$ cat config.mk
export PLATFORM = asap7
export DESIGN_NAME = serial_add_ctrl_flat
export DESIGN_NICKNAME = d
export VERILOG_FILES = /design/src/rtl/serial_add_pkg.sv /design/src/rtl/serial_add_ctrl_if.sv /design/src/rtl/all_adder.sv /design/src/rtl/serial_add_ctrl.sv /design/src/flat_wrapper.sv
export SDC_FILE = /design/constraint.sdc
export NUM_CORES = 1
export LEC_CHECK = 0
export BUFFER_PORTS_ARGS = -buffer_cell BUFx2_ASAP7_75t_R
export CAP_MARGIN = 0
export CORE_MARGIN = 1.2
export CORE_UTILIZATION = 45
export CORNER = BC
export CTS_BUF_LIST = BUFx16f_ASAP7_75t_R
export DETAILED_ROUTE_END_ITERATION = 12
export HOLD_SLACK_MARGIN = 15.0
export PLACE_DENSITY = 0.77
export SLEW_MARGIN = 20
export SYNTH_ARGS = -nofsm -noshare
export SYNTH_HDL_FRONTEND = slang
export SYNTH_SLANG_ARGS = --single-unit
export TNS_END_PERCENT = 30
$ cat constraint.sdc
# times in ps, capacitances in fF
create_clock -name sys_clk -period 350 [get_ports sys_clk]
set_input_delay 105 -clock sys_clk [delete_from_list [all_inputs] [get_ports sys_clk]]
set_output_delay 105 -clock sys_clk [all_outputs]
set_load 3 [all_outputs]
$ cat src/rtl/serial_add_pkg.sv
// Shared types for the bit-serial adder sequencer: FSM state encoding and counter sizing.
package serial_add_pkg;

  typedef enum logic [1:0] {
    ST_IDLE = 2'd0,
    ST_RUN  = 2'd1,
    ST_DONE = 2'd2
  } state_e;

  // Bit counter width: enough to reach WIDTH-1, never narrower than one bit.
  function automatic int unsigned cnt_width(input int unsigned w);
    return (w > 1) ? $clog2(w) : 1;
  endfunction

endpackage

$ cat src/rtl/serial_add_ctrl_if.sv
// Request/result bundle between a requester and the bit-serial adder.
// The optional `sub` request bit exists only when SERIAL_ADD_SUB_EN is defined.
interface serial_add_ctrl_if #(
  parameter int unsigned WIDTH = 8
);

  logic             start;
  logic [WIDTH-1:0] op_a;
  logic [WIDTH-1:0] op_b;
  logic             cin_init;
`ifdef SERIAL_ADD_SUB_EN
  logic             sub;
`endif
  logic             busy;
  logic             done;
  logic [WIDTH-1:0] result;
  logic             cout;

`ifdef SERIAL_ADD_SUB_EN
  modport master (output start, op_a, op_b, cin_init, sub,
                  input  busy, done, result, cout);
  modport slave  (input  start, op_a, op_b, cin_init, sub,
                  output busy, done, result, cout);
`else
  modport master (output start, op_a, op_b, cin_init,
                  input  busy, done, result, cout);
  modport slave  (input  start, op_a, op_b, cin_init,
                  output busy, done, result, cout);
`endif

endinterface

$ cat src/rtl/all_adder.sv
// One-bit full-adder cell: sum and carry-out (count) of three input bits.
module all_adder (
  input  logic in_1,
  input  logic in_2,
  input  logic cin,
  output logic sum,
  output logic count
);

  assign sum   = in_1 ^ in_2 ^ cin;
  assign count = (in_1 & in_2) | (cin & (in_1 ^ in_2));

endmodule

$ cat src/rtl/serial_add_ctrl.sv
// Bit-serial adder sequencer: LSB-first, one bit per clock through a single full-adder cell.
// Optional subtract mode is built in when SERIAL_ADD_SUB_EN is defined.
module serial_add_ctrl
  import serial_add_pkg::*;
#(
  parameter int unsigned WIDTH = 8
) (
  input  logic              sys_clk,
  input  logic              sys_rst_n,
  serial_add_ctrl_if.slave  bus
);

  localparam int unsigned CNT_W = cnt_width(WIDTH);

  state_e           state_q,  state_d;
  logic [WIDTH-1:0] a_sr_q,   a_sr_d;
  logic [WIDTH-1:0] b_sr_q,   b_sr_d;
  logic [WIDTH-1:0] result_q, result_d;
  logic [CNT_W-1:0] cnt_q,    cnt_d;
  logic             carry_q,  carry_d;
  logic             cout_q,   cout_d;
  logic             busy_q,   busy_d;
  logic             done_q,   done_d;

  logic             sum_c;
  logic             count_c;
  logic             last_c;
  logic [WIDTH:0]   res_ext_c;
  logic [WIDTH-1:0] b_load_c;
  logic             carry_load_c;

  // Subtraction is A + ~B + 1; the adder datapath is shared.
`ifdef SERIAL_ADD_SUB_EN
  assign b_load_c     = bus.sub ? ~bus.op_b : bus.op_b;
  assign carry_load_c = bus.sub ? 1'b1 : bus.cin_init;
`else
  assign b_load_c     = bus.op_b;
  assign carry_load_c = bus.cin_init;
`endif

  all_adder u_fa (
    .in_1  (a_sr_q[0]),
    .in_2  (b_sr_q[0]),
    .cin   (carry_q),
    .sum   (sum_c),
    .count (count_c)
  );

  always_comb begin
    state_d   = state_q;
    a_sr_d    = a_sr_q;
    b_sr_d    = b_sr_q;
    result_d  = result_q;
    cnt_d     = cnt_q;
    carry_d   = carry_q;
    cout_d    = cout_q;
    res_ext_c = {sum_c, result_q};
    last_c    = (cnt_q == CNT_W'(WIDTH - 1));

    case (state_q)
      ST_IDLE: begin
        if (bus.start) begin
          a_sr_d  = bus.op_a;
          b_sr_d  = b_load_c;
          carry_d = carry_load_c;
          cnt_d   = '0;
          state_d = ST_RUN;
        end
      end
      ST_RUN: begin
        // Sum bits enter at the MSB so the LSB lands at bit 0 after WIDTH shifts.
        a_sr_d   = a_sr_q >> 1;
        b_sr_d   = b_sr_q >> 1;
        result_d = res_ext_c[WIDTH:1];
        carry_d  = count_c;
        cnt_d    = cnt_q + CNT_W'(1);
        if (last_c) begin
          cout_d  = count_c;
          state_d = ST_DONE;
        end
      end
      ST_DONE: state_d = ST_IDLE;
      default: state_d = ST_IDLE;
    endcase

    busy_d = (state_d != ST_IDLE);
    done_d = (state_d == ST_DONE);
  end

  always_ff @(posedge sys_clk) begin
    if (!sys_rst_n) begin
      state_q  <= ST_IDLE;
      a_sr_q   <= '0;
      b_sr_q   <= '0;
      result_q <= '0;
      cnt_q    <= '0;
      carry_q  <= 1'b0;
      cout_q   <= 1'b0;
      busy_q   <= 1'b0;
      done_q   <= 1'b0;
    end else begin
      state_q  <= state_d;
      a_sr_q   <= a_sr_d;
      b_sr_q   <= b_sr_d;
      result_q <= result_d;
      cnt_q    <= cnt_d;
      carry_q  <= carry_d;
      cout_q   <= cout_d;
      busy_q   <= busy_d;
      done_q   <= done_d;
    end
  end

  assign bus.busy   = busy_q;
  assign bus.done   = done_q;
  assign bus.result = result_q;
  assign bus.cout   = cout_q;

endmodule

$ cat src/flat_wrapper.sv
// flat-port wrapper written by rule: the top's interface ports become plain ports
module serial_add_ctrl_flat import serial_add_pkg::*;
#(
  parameter int unsigned WIDTH = 8
)
  (sys_clk, sys_rst_n, bus_start, bus_op_a, bus_op_b, bus_cin_init, bus_busy, bus_done, bus_result, bus_cout);
  serial_add_ctrl_if #(.WIDTH(WIDTH)) bus_i ();
  input  logic sys_clk;
  input  logic sys_rst_n;
  input wire logic [$bits(bus_i.start)-1:0] bus_start;
  input wire logic [$bits(bus_i.op_a)-1:0] bus_op_a;
  input wire logic [$bits(bus_i.op_b)-1:0] bus_op_b;
  input wire logic [$bits(bus_i.cin_init)-1:0] bus_cin_init;
  output wire logic [$bits(bus_i.busy)-1:0] bus_busy;
  output wire logic [$bits(bus_i.done)-1:0] bus_done;
  output wire logic [$bits(bus_i.result)-1:0] bus_result;
  output wire logic [$bits(bus_i.cout)-1:0] bus_cout;
  assign bus_i.start = bus_start;
  assign bus_i.op_a = bus_op_a;
  assign bus_i.op_b = bus_op_b;
  assign bus_i.cin_init = bus_cin_init;
  assign bus_busy = bus_i.busy;
  assign bus_done = bus_i.done;
  assign bus_result = bus_i.result;
  assign bus_cout = bus_i.cout;
  serial_add_ctrl #(.WIDTH(WIDTH)) u_core (.sys_clk(sys_clk), .sys_rst_n(sys_rst_n), .bus(bus_i));
endmodule
==> reports/qor.txt, run 1 <==
=====================================================================================
Placed wire-length estimate after detailed placement                           276 um
Worst IR Drop VDD                                                             3.98 mV
Class of the most critical hold timing path                              flip-flop to flip-flop
TritonCTS clock tree                                                             done
Final number of max-transition violations                                           0
Ranking of synthesized cells by area                                     DFFHQNx1_ASAP7_75t_R, OA21x2_ASAP7_75t_R, AND2x2_ASAP7_75t_R, AO32x1_ASAP7_75t_R, INVx1_ASAP7_75t_R
Internal power component                                                       311 uW
Slew of the pin with the lowest slew margin                                   85.5 ps
Setup repair after global routing missed its margin                             false
DIE AREA                                                                   85.3 sq um
Crit path kind                                                           flip-flop to output port
Clock network fraction of total power                                           0.482
Portion of total power attributed to sequential cells                           0.382
Starting density of the core                                                    0.481
Number of synthesized register bits                                                32
DR vias/cell                                                                     6.24
End-of-flow core utilization                                                    0.579
Maximum fanout encountered on the critical timing path                             13
Syn nets                                                                          189
Core ar.                                                                   43.7 sq um
Yosys warnings                                                                      1
Proportion of synthesized chip area in sequential cells                         0.444
H-Tree Level Count                                                                  2
Layout-stage area growth over the synthesis result                              20.5%
PostCTS Resize Cnt                                                                  0
Wire length the detailed router placed on M2                                   157 um
Gate count of the mapped netlist                                                  168
Hold bufs inserted after CTS                                                        0
First-pass GRT wire length                                                     660 um
# diodes                                                                            0
Number of library cell types mapped by synthesis                                   19
Period Utilization, post-route                                                  0.682
Relative contribution of combinational cells to total power                     0.137
Clock tree sinks                                                                   32
Reg clk slew, reported paths                                                     8 ps
Post-CTS Setup Repair Bufs                                                          0
Aggregate routed wire length                                                   391 um
Area of all placed cells without fillers                                   25.3 sq um
M4 routed wirelength                                                            32 um
Crit path capture type                                                    output port
Share of final-layout standard cells stronger than drive strength 1             0.454
Number of placement rows                                                           24
Worst path slowest cell                                                  DFFHQNx1_ASAP7_75t_R
Final TNS setup                                                                  0 ps
Overall die width                                                             9.24 um
Leakage power                                                               0.0158 uW
Maximum number of pins on one net before global-route repair                       34
Final count of hold timing violations                                               0
Number of buffers created by CTS                                                    5
Cell type with the highest aggregate area in the netlist                 DFFHQNx1_ASAP7_75t_R
Final critical delay including setup and external delays                       239 ps
Overall overflow remaining after global route                                       0
Launching element type of the critical path                                 flip-flop
All-Layer GR Usage                                                             0.0589
Net count reported at finish                                                      214
Layout Skew                                                                   1.63 ps
Maximum clock path buffer count                                                     2
Vias in the first global route                                                   1526
Cell area after placement                                                  23.6 sq um
Wire per inst                                                                 1.62 um
Top-area cell type share of the netlist area                                    0.444
Count of buffers inserted at the top-level ports                                   30
Count of maximum capacitance violations                                             0
Net switching fraction of the power                                             0.232
Die extent in y                                                               9.24 um
Largest stage delay, worst path                                                 67 ps
DRC violations left                                                                 0
Net Switching                                                                 94.1 uW
Count of routing violations after the opening detailed-route iteration             20
Most frequent cells in the layout                                        INVx1_ASAP7_75t_R, DFFHQNx1_ASAP7_75t_R, BUFx2_ASAP7_75t_R
Root cell of the clock tree                                              BUFx16f_ASAP7_75t_R
Worst-Skew Late Latency                                                         31 ps
Count of TritonRoute iterations in the first routing pass                           2
Pwr per Cell Area                                                        16000 nW/um^2
Routed length on M3                                                            186 um
Final number of setup-violating endpoints                                           0
Maximum clock frequency                                                      4190 MHz
Crit path DAT                                                                  134 ps
Dominant delay contributor by cell family on the critical path             flip-flops
Vias                                                                             1510
Avg Cell Area, Syn                                                        0.125 sq um
Netlist area before placement                                              21.0 sq um
Post-route worst hold slack                                                   52.5 ps
Critical path, cell by cell                                              INVx1 > BUFx2
CP Data Required Time                                                          245 ps
ANT nets after route                                                                0
Uppermost routed layer                                                             M5
Outcome                                                                     completed
Boundary Pins                                                                      31
Worst-case headroom to the max-slew limit                                       0.733
Final RePlAce weighted congestion                                               0.488
Count of buffering cells on the critical path with inverters included               2
=====================================================================================
-- synthesized netlist by cell type --
cell	instances
FAx1_ASAP7_75t_R	1
AO21x1_ASAP7_75t_R	10
BUFx2_ASAP7_75t_R	8
OAI21x1_ASAP7_75t_R	1
AO22x1_ASAP7_75t_R	1
OA211x2_ASAP7_75t_R	11
BUFx6f_ASAP7_75t_R	2
AND4x1_ASAP7_75t_R	1
INVx1_ASAP7_75t_R	32
NOR2x1_ASAP7_75t_R	1
AND3x1_ASAP7_75t_R	6
OA21x2_ASAP7_75t_R	18
OR3x1_ASAP7_75t_R	3
AO32x1_ASAP7_75t_R	15
NAND2x1_ASAP7_75t_R	3
AND2x2_ASAP7_75t_R	20
BUFx3_ASAP7_75t_R	2
INVx2_ASAP7_75t_R	1
DFFHQNx1_ASAP7_75t_R	32
-- power groups by stage --
stage          combinational (uW)  clock [uW]  sequential, uW
4_1_cts                      55.5         196             155
3_3_place_gp                 54.2           0             157
3_5_place_dp                 55.4           0             157
5_1_grt                      58.4         199             155
6_report                     55.4         195             155
2_1_floorplan                47.0           0             157
-- final cells by class --
class	count	area [sq um]
clock inverter	3	0.175
multi-input combinational	91	9.19
tap	48	1.40
sequential	32	9.33
clock buffer	5	1.60
inverter	33	1.46
fill	225	18.4
timing repair buffer	30	2.19
-- cell families (layout without fill, tap and decap cells) --
group	Yosys count	after routing	synth area share
AND/OR/NAND/NOR	34	34	0.142
AO/OA/AOI/OAI	56	56	0.285
adder cells (fa/ha/maj)	1	1	0.00971
buffers and inverters	45	71	0.119
flip-flops	32	32	0.444
-- tightest hold or removal path: stages, from the launching register on --
cell and delay (ps):
DFFHQNx1_ASAP7_75t_R 34, INVx1_ASAP7_75t_R 7, OA211x2_ASAP7_75t_R 22
-- registers in the layout, summed over array words and instances, names as in the netlist --
signal	count
u_core.bus.busy	1
u_core.state_q	2
u_core.bus.cout	1
u_core.a_sr_q	8
u_core.cnt_q	3
u_core.carry_q	1
u_core.bus.result	8
u_core.b_sr_q	8
-- metrics by stage --
stage          total power, uW  std cells  setup WS, ps
6_report                   405        242           111
5_1_grt                    413        242           104
4_1_cts                    406        242           111
3_5_place_dp               213        234           112
3_3_place_gp               212        234           115
2_1_floorplan              204        168           162
-- metal layers --
layer | track usage | vias to the layer above
M7 | 0 | -
M2 | 0.122 | 802
M6 | 0 | 0
M3 | 0.114 | 77
M5 | 0.0231 | 0
M1 | - | 615
M4 | 0.0274 | 16
-- path summary, 6_finish.rpt --
check,startpoint,to,slack (ps),depth (start not counted)
worst max register to register,u_core.state_q[1]$_SDFF_PN0_,u_core.b_sr_q[7]$_SDFFE_PN0P_,171,4
worst max-delay path,u_core.state_q[1]$_SDFF_PN0_,bus_done,111,2
worst min register to register,u_core.bus.cout$_SDFFE_PN0P_,u_core.bus.cout$_SDFFE_PN0P_,53,2
worst min-delay path,u_core.bus.cout$_SDFFE_PN0P_,u_core.bus.cout$_SDFFE_PN0P_,53,2
Note: power is estimated with default switching activity, not from simulation.
==> run 2, diff against run 1 <==
clock period = 250 ps   (was 350 ps; I/O delays follow)
==> reports/qor.txt, run 2 (synthesis results as in run 1) <==
=====================================================================================
Outcome                                                                     completed
Root cell of the clock tree                                              BUFx16f_ASAP7_75t_R
Slew of the pin with the lowest slew margin                                   80.7 ps
Wire per inst                                                                 1.55 um
Critical path, cell by cell                                              INVx1 > BUFx2
Leakage power                                                               0.0157 uW
Worst-Skew Late Latency                                                         31 ps
DIE AREA                                                                   85.3 sq um
Crit path DAT                                                                  133 ps
Starting density of the core                                                    0.481
Net count reported at finish                                                      214
Boundary Pins                                                                      31
Final number of setup-violating endpoints                                           0
Core ar.                                                                   43.7 sq um
Wire length the detailed router placed on M2                                   155 um
Launching element type of the critical path                                 flip-flop
Share of final-layout standard cells stronger than drive strength 1             0.446
Hold bufs inserted after CTS                                                        0
Period Utilization, post-route                                                  0.834
Count of TritonRoute iterations in the first routing pass                           4
Worst-case headroom to the max-slew limit                                       0.748
Overall overflow remaining after global route                                       0
Count of maximum capacitance violations                                             0
Post-placement setup slack                                                    42.6 ps
Pwr per Cell Area                                                        22100 nW/um^2
Maximum clock frequency                                                      4800 MHz
Worst IR Drop VDD                                                             4.98 mV
Maximum clock path buffer count                                                     2
PostCTS Resize Cnt                                                                  0
Final standard cell count with taps included and fillers excluded                 241
Crit path capture type                                                    output port
Final critical delay including setup and external delays                       208 ps
Routed length on M3                                                            165 um
TritonCTS clock tree                                                             done
ANT nets after route                                                                0
H-Tree Level Count                                                                  2
Number of fillers in the final layout                                             237
Most frequent cells in the layout                                        INVx1_ASAP7_75t_R, DFFHQNx1_ASAP7_75t_R, BUFx2_ASAP7_75t_R
Layout-stage area growth over the synthesis result                              20.2%
Count of buffers inserted at the top-level ports                                   30
Crit path kind                                                           flip-flop to output port
Placed instance count                                                             234
Number of placement rows                                                           24
Class of the most critical hold timing path                              flip-flop to flip-flop
DR vias/cell                                                                     6.21
Maximum fanout encountered on the critical timing path                             13
Largest stage delay, worst path                                                 66 ps
Setup repair after global routing missed its margin                             false
Layout Skew                                                                   1.45 ps
Number of buffers created by CTS                                                    5
Post-CTS Setup Repair Bufs                                                          0
All-Layer GR Usage                                                             0.0555
Placed wire-length estimate after detailed placement                           267 um
Post-route worst hold slack                                                   51.9 ps
First-pass GRT wire length                                                     615 um
CP Data Required Time                                                          175 ps
Die extent in y                                                               9.24 um
Final RePlAce weighted congestion                                               0.502
Final TNS setup                                                                  0 ps
DRC violations left                                                                 0
Count of routing violations after the opening detailed-route iteration              8
Vias in the first global route                                                   1410
Aggregate routed wire length                                                   373 um
Reg clk slew, reported paths                                                     7 ps
Overall die width                                                             9.24 um
M4 routed wirelength                                                            33 um
Post-route setup slack                                                        41.5 ps
Commonest non-fill, non-tap cell in the layout                           INVx1_ASAP7_75t_R
Clock tree sinks                                                                   32
Final number of max-transition violations                                           0
Vias                                                                             1497
# diodes                                                                            0
Maximum number of pins on one net before global-route repair                       34
Final count of hold timing violations                                               0
Worst path slowest cell                                                  DFFHQNx1_ASAP7_75t_R
=====================================================================================
## run 2: cell types whose count changed in the layout (fill, tap and decap cells not counted)
cell,change
INVx2_ASAP7_75t_R,-2
INVx1_ASAP7_75t_R,+1
## run 2: area by class of cell
class	count	area, sq um	area share
repair buffers	30	2.19	0.0866
clock buffers	5	1.60	0.0635
inverters	33	1.46	0.0577
multi-input cells	91	9.19	0.364
clock inverters	2	0.102	0.00404
flip-flops and latches	32	9.33	0.369
well taps	48	1.40	0.0554
## run 2: path summary, 6_finish.rpt
path / from / end / slack, ps / cells past startpoint
worst max register to register: u_core.state_q[1]$_SDFF_PN0_ / u_core.a_sr_q[7]$_SDFFE_PN0P_ / 76 / 4
worst max-delay path: u_core.state_q[1]$_SDFF_PN0_ / bus_done / 42 / 2
worst min register to register: u_core.bus.cout$_SDFFE_PN0P_ / u_core.bus.cout$_SDFFE_PN0P_ / 52 / 2
worst min-delay path: u_core.bus.cout$_SDFFE_PN0P_ / u_core.bus.cout$_SDFFE_PN0P_ / 52 / 2
## run 2: through the flow
step / cell area (sq um) / utilization / power (uW)
detailed placement: 23.6 / 0.539 / 297
global route: 25.3 / 0.578 / 572
floorplan: 21.0 / - / 286
global placement: 23.6 / 0.539 / 296
CTS: 25.3 / 0.578 / 561
finish: 25.3 / 0.578 / 559
## run 2: per-layer routing
metal  track usage  share of wire  vias to the layer above
M3          0.0956           0.44                       81
M5          0.0265          0.048                        0
M7               0              0                        -
M2           0.125           0.42                      781
M1               -              -                      614
M6               0              0                        0
M4          0.0255          0.088                       21
## run 2: critical path: cells and delay by family (launching register included)
family / cells / cell delay [ps]
DFF: 1 / 66
buffers and inverters: 2 / 36
## run 2: power breakdown
part	total (uW)	internal, uW	switching (uW)	leakage (uW)
Sequential	217	212	4.43	0.00520
Combinational	76.9	38.0	38.9	0.00886
Clock	266	184	81.9	0.00168
Total	559	434	125	0.0157
==> run 3, diff against run 2 <==
clock period = 215 ps   (was 250 ps; I/O delays follow)
==> reports/qor.txt, run 3 (synthesis results as in run 1) <==
=====================================================================================
Maximum clock frequency                                                      5040 MHz
Maximum fanout encountered on the critical timing path                             13
Placed wire-length estimate after detailed placement                           263 um
Share of final-layout standard cells stronger than drive strength 1             0.456
Vias in the first global route                                                   1458
DR vias/cell                                                                     6.03
Most frequent cells in the layout                                        INVx1_ASAP7_75t_R, DFFHQNx1_ASAP7_75t_R, BUFx2_ASAP7_75t_R
Crit path kind                                                           flip-flop to output port
Worst R2R Setup Slack                                                           39 ps
Final number of setup-violating endpoints                                           0
First-pass GRT wire length                                                     609 um
Overall overflow remaining after global route                                       0
Net count reported at finish                                                      215
Number of placement rows                                                           24
All-Layer GR Usage                                                             0.0552
Count of buffering cells on the critical path with inverters included               2
Net switching fraction of the power                                             0.229
CP Data Required Time                                                          151 ps
Final standard cell count with taps included and fillers excluded                 243
Register-to-Register Path Depth                                                     4
Final count of hold timing violations                                               0
Hold bufs inserted after CTS                                                        0
Setup repair after global routing missed its margin                             false
Wire per inst                                                                 1.53 um
Boundary Pins                                                                      31
Maximum number of pins on one net before global-route repair                       34
Worst-case headroom to the max-slew limit                                       0.741
Relative contribution of combinational cells to total power                     0.137
Number of buffers created by CTS                                                    5
Critical path, cell by cell                                              INVx1 > BUFx2
Layout-stage area growth over the synthesis result                              20.9%
Worst path slowest cell                                                  DFFHQNx1_ASAP7_75t_R
DIE AREA                                                                   85.3 sq um
Post-route worst hold slack                                                   52.1 ps
ANT nets after route                                                                0
Post-CTS Setup Repair Bufs                                                          0
PostCTS Resize Cnt                                                                  0
Worst reg2reg endpoint                                                   u_core.cnt_q[2]$_SDFFE_PN0P_
Count of routing violations after the opening detailed-route iteration             25
WP depth                                                                            2
Final number of max-transition violations                                           0
Aggregate routed wire length                                                   371 um
Clock tree sinks                                                                   32
Crit path DAT                                                                  134 ps
Maximum clock path buffer count                                                     2
Reg clk slew, reported paths                                                     7 ps
Internal power component                                                       507 uW
Launching element type of the critical path                                 flip-flop
Clock network fraction of total power                                           0.480
Crit path capture type                                                    output port
Worst reg2reg startpoint                                                 u_core.state_q[1]$_SDFF_PN0_
Starting density of the core                                                    0.481
Leakage power                                                               0.0159 uW
Net Switching                                                                  151 uW
DRC violations left                                                                 0
Overall die width                                                             9.24 um
Dominant delay contributor by cell family on the critical path             flip-flops
Hold_sp                                                                  u_core.bus.cout$_SDFFE_PN0P_
Count of TritonRoute iterations in the first routing pass                           4
Largest stage delay, worst path                                                 66 ps
Vias                                                                             1466
Worst-Skew Late Latency                                                         30 ps
Root cell of the clock tree                                              BUFx16f_ASAP7_75t_R
# diodes                                                                            0
Final TNS setup                                                                  0 ps
Portion of total power attributed to sequential cells                           0.383
Final RePlAce weighted congestion                                               0.498
Count of maximum capacitance violations                                             0
Slew of the pin with the lowest slew margin                                   82.9 ps
Worst IR Drop VDD                                                             8.52 mV
Final critical delay including setup and external delays                       198 ps
TritonCTS clock tree                                                             done
H-Tree Level Count                                                                  2
Period Utilization, post-route                                                  0.923
Pwr per Cell Area                                                        25900 nW/um^2
Core ar.                                                                   43.7 sq um
Hold-critical path depth                                                            2
Class of the most critical hold timing path                              flip-flop to flip-flop
Outcome                                                                     completed
Placed instance count                                                             235
Count of buffers inserted at the top-level ports                                   30
Hold worst-path end                                                      u_core.bus.cout$_SDFFE_PN0P_
Die extent in y                                                               9.24 um
Layout Skew                                                                   1.61 ps
=====================================================================================
==> run 3: cell types whose count changed in the layout (fill, tap and decap cells not counted) <==
| cell | delta |
|---|---|
| INVx1_ASAP7_75t_R | -1 |
| BUFx3_ASAP7_75t_R | +1 |
| INVx2_ASAP7_75t_R | +2 |
==> run 3: power groups by stage <==
| stage | Clock (uW) | Combinational [uW] | Sequential (uW) |
|---|---|---|---|
| after CTS | 318 | 90.6 | 252 |
| after detailed placement | 0 | 90.2 | 256 |
| after global placement | 0 | 88.8 | 256 |
| final | 316 | 90.3 | 252 |
| after floorplan | 0 | 76.5 | 256 |
| after global routing | 325 | 95.0 | 252 |
==> run 3: tightest hold or removal path, cell delays in order (launching register included) <==
cell and delay (ps):
DFFHQNx1_ASAP7_75t_R 34, INVx1_ASAP7_75t_R 7, OA211x2_ASAP7_75t_R 22
==> run 3: cell type report <==
type | instances | area [sq um]
clock buffer | 5 | 1.60
timing repair buffer | 31 | 2.27
clock inverter | 3 | 0.175
fill | 235 | 18.3
tap | 48 | 1.40
multi-input combinational | 91 | 9.19
sequential | 32 | 9.33
inverter | 33 | 1.46
==> run 3: through the flow <==
step / instance area [sq um] / power, uW / util / worst slack [ps]
final: 25.4 / 658 / 0.581 / 16.6
after floorplan: 21.0 / 332 / - / 66.5
after detailed placement: 23.6 / 347 / 0.541 / 36.0
after global placement: 23.6 / 345 / 0.541 / 36.5
after CTS: 25.4 / 660 / 0.581 / 16.2
after global routing: 25.4 / 672 / 0.581 / 10.9
==> run 3: how the worst max path moves through the flow <==
stage | from | to | slack, ps
after floorplan | u_core.state_q[0]$_SDFF_PN0_ | u_core.b_sr_q[0]$_SDFFE_PN0P_ | 66
after global placement | bus_start | u_core.a_sr_q[6]$_SDFFE_PN0P_ | 37
after detailed placement | bus_start | u_core.b_sr_q[5]$_SDFFE_PN0P_ | 36
after CTS | u_core.state_q[1]$_SDFF_PN0_ | bus_done | 16
after global routing | u_core.state_q[1]$_SDFF_PN0_ | bus_done | 11
final | u_core.state_q[1]$_SDFF_PN0_ | bus_done | 17
==> run 3: metal layers <==
| metal | routed length, um | GRT usage |
|---|---|---|
| M7 | 0 | 0 |
| M6 | 0 | 0 |
| M3 | 168 | 0.104 |
| M2 | 151 | 0.114 |
| M4 | 31 | 0.0213 |
| M5 | 20 | 0.0299 |
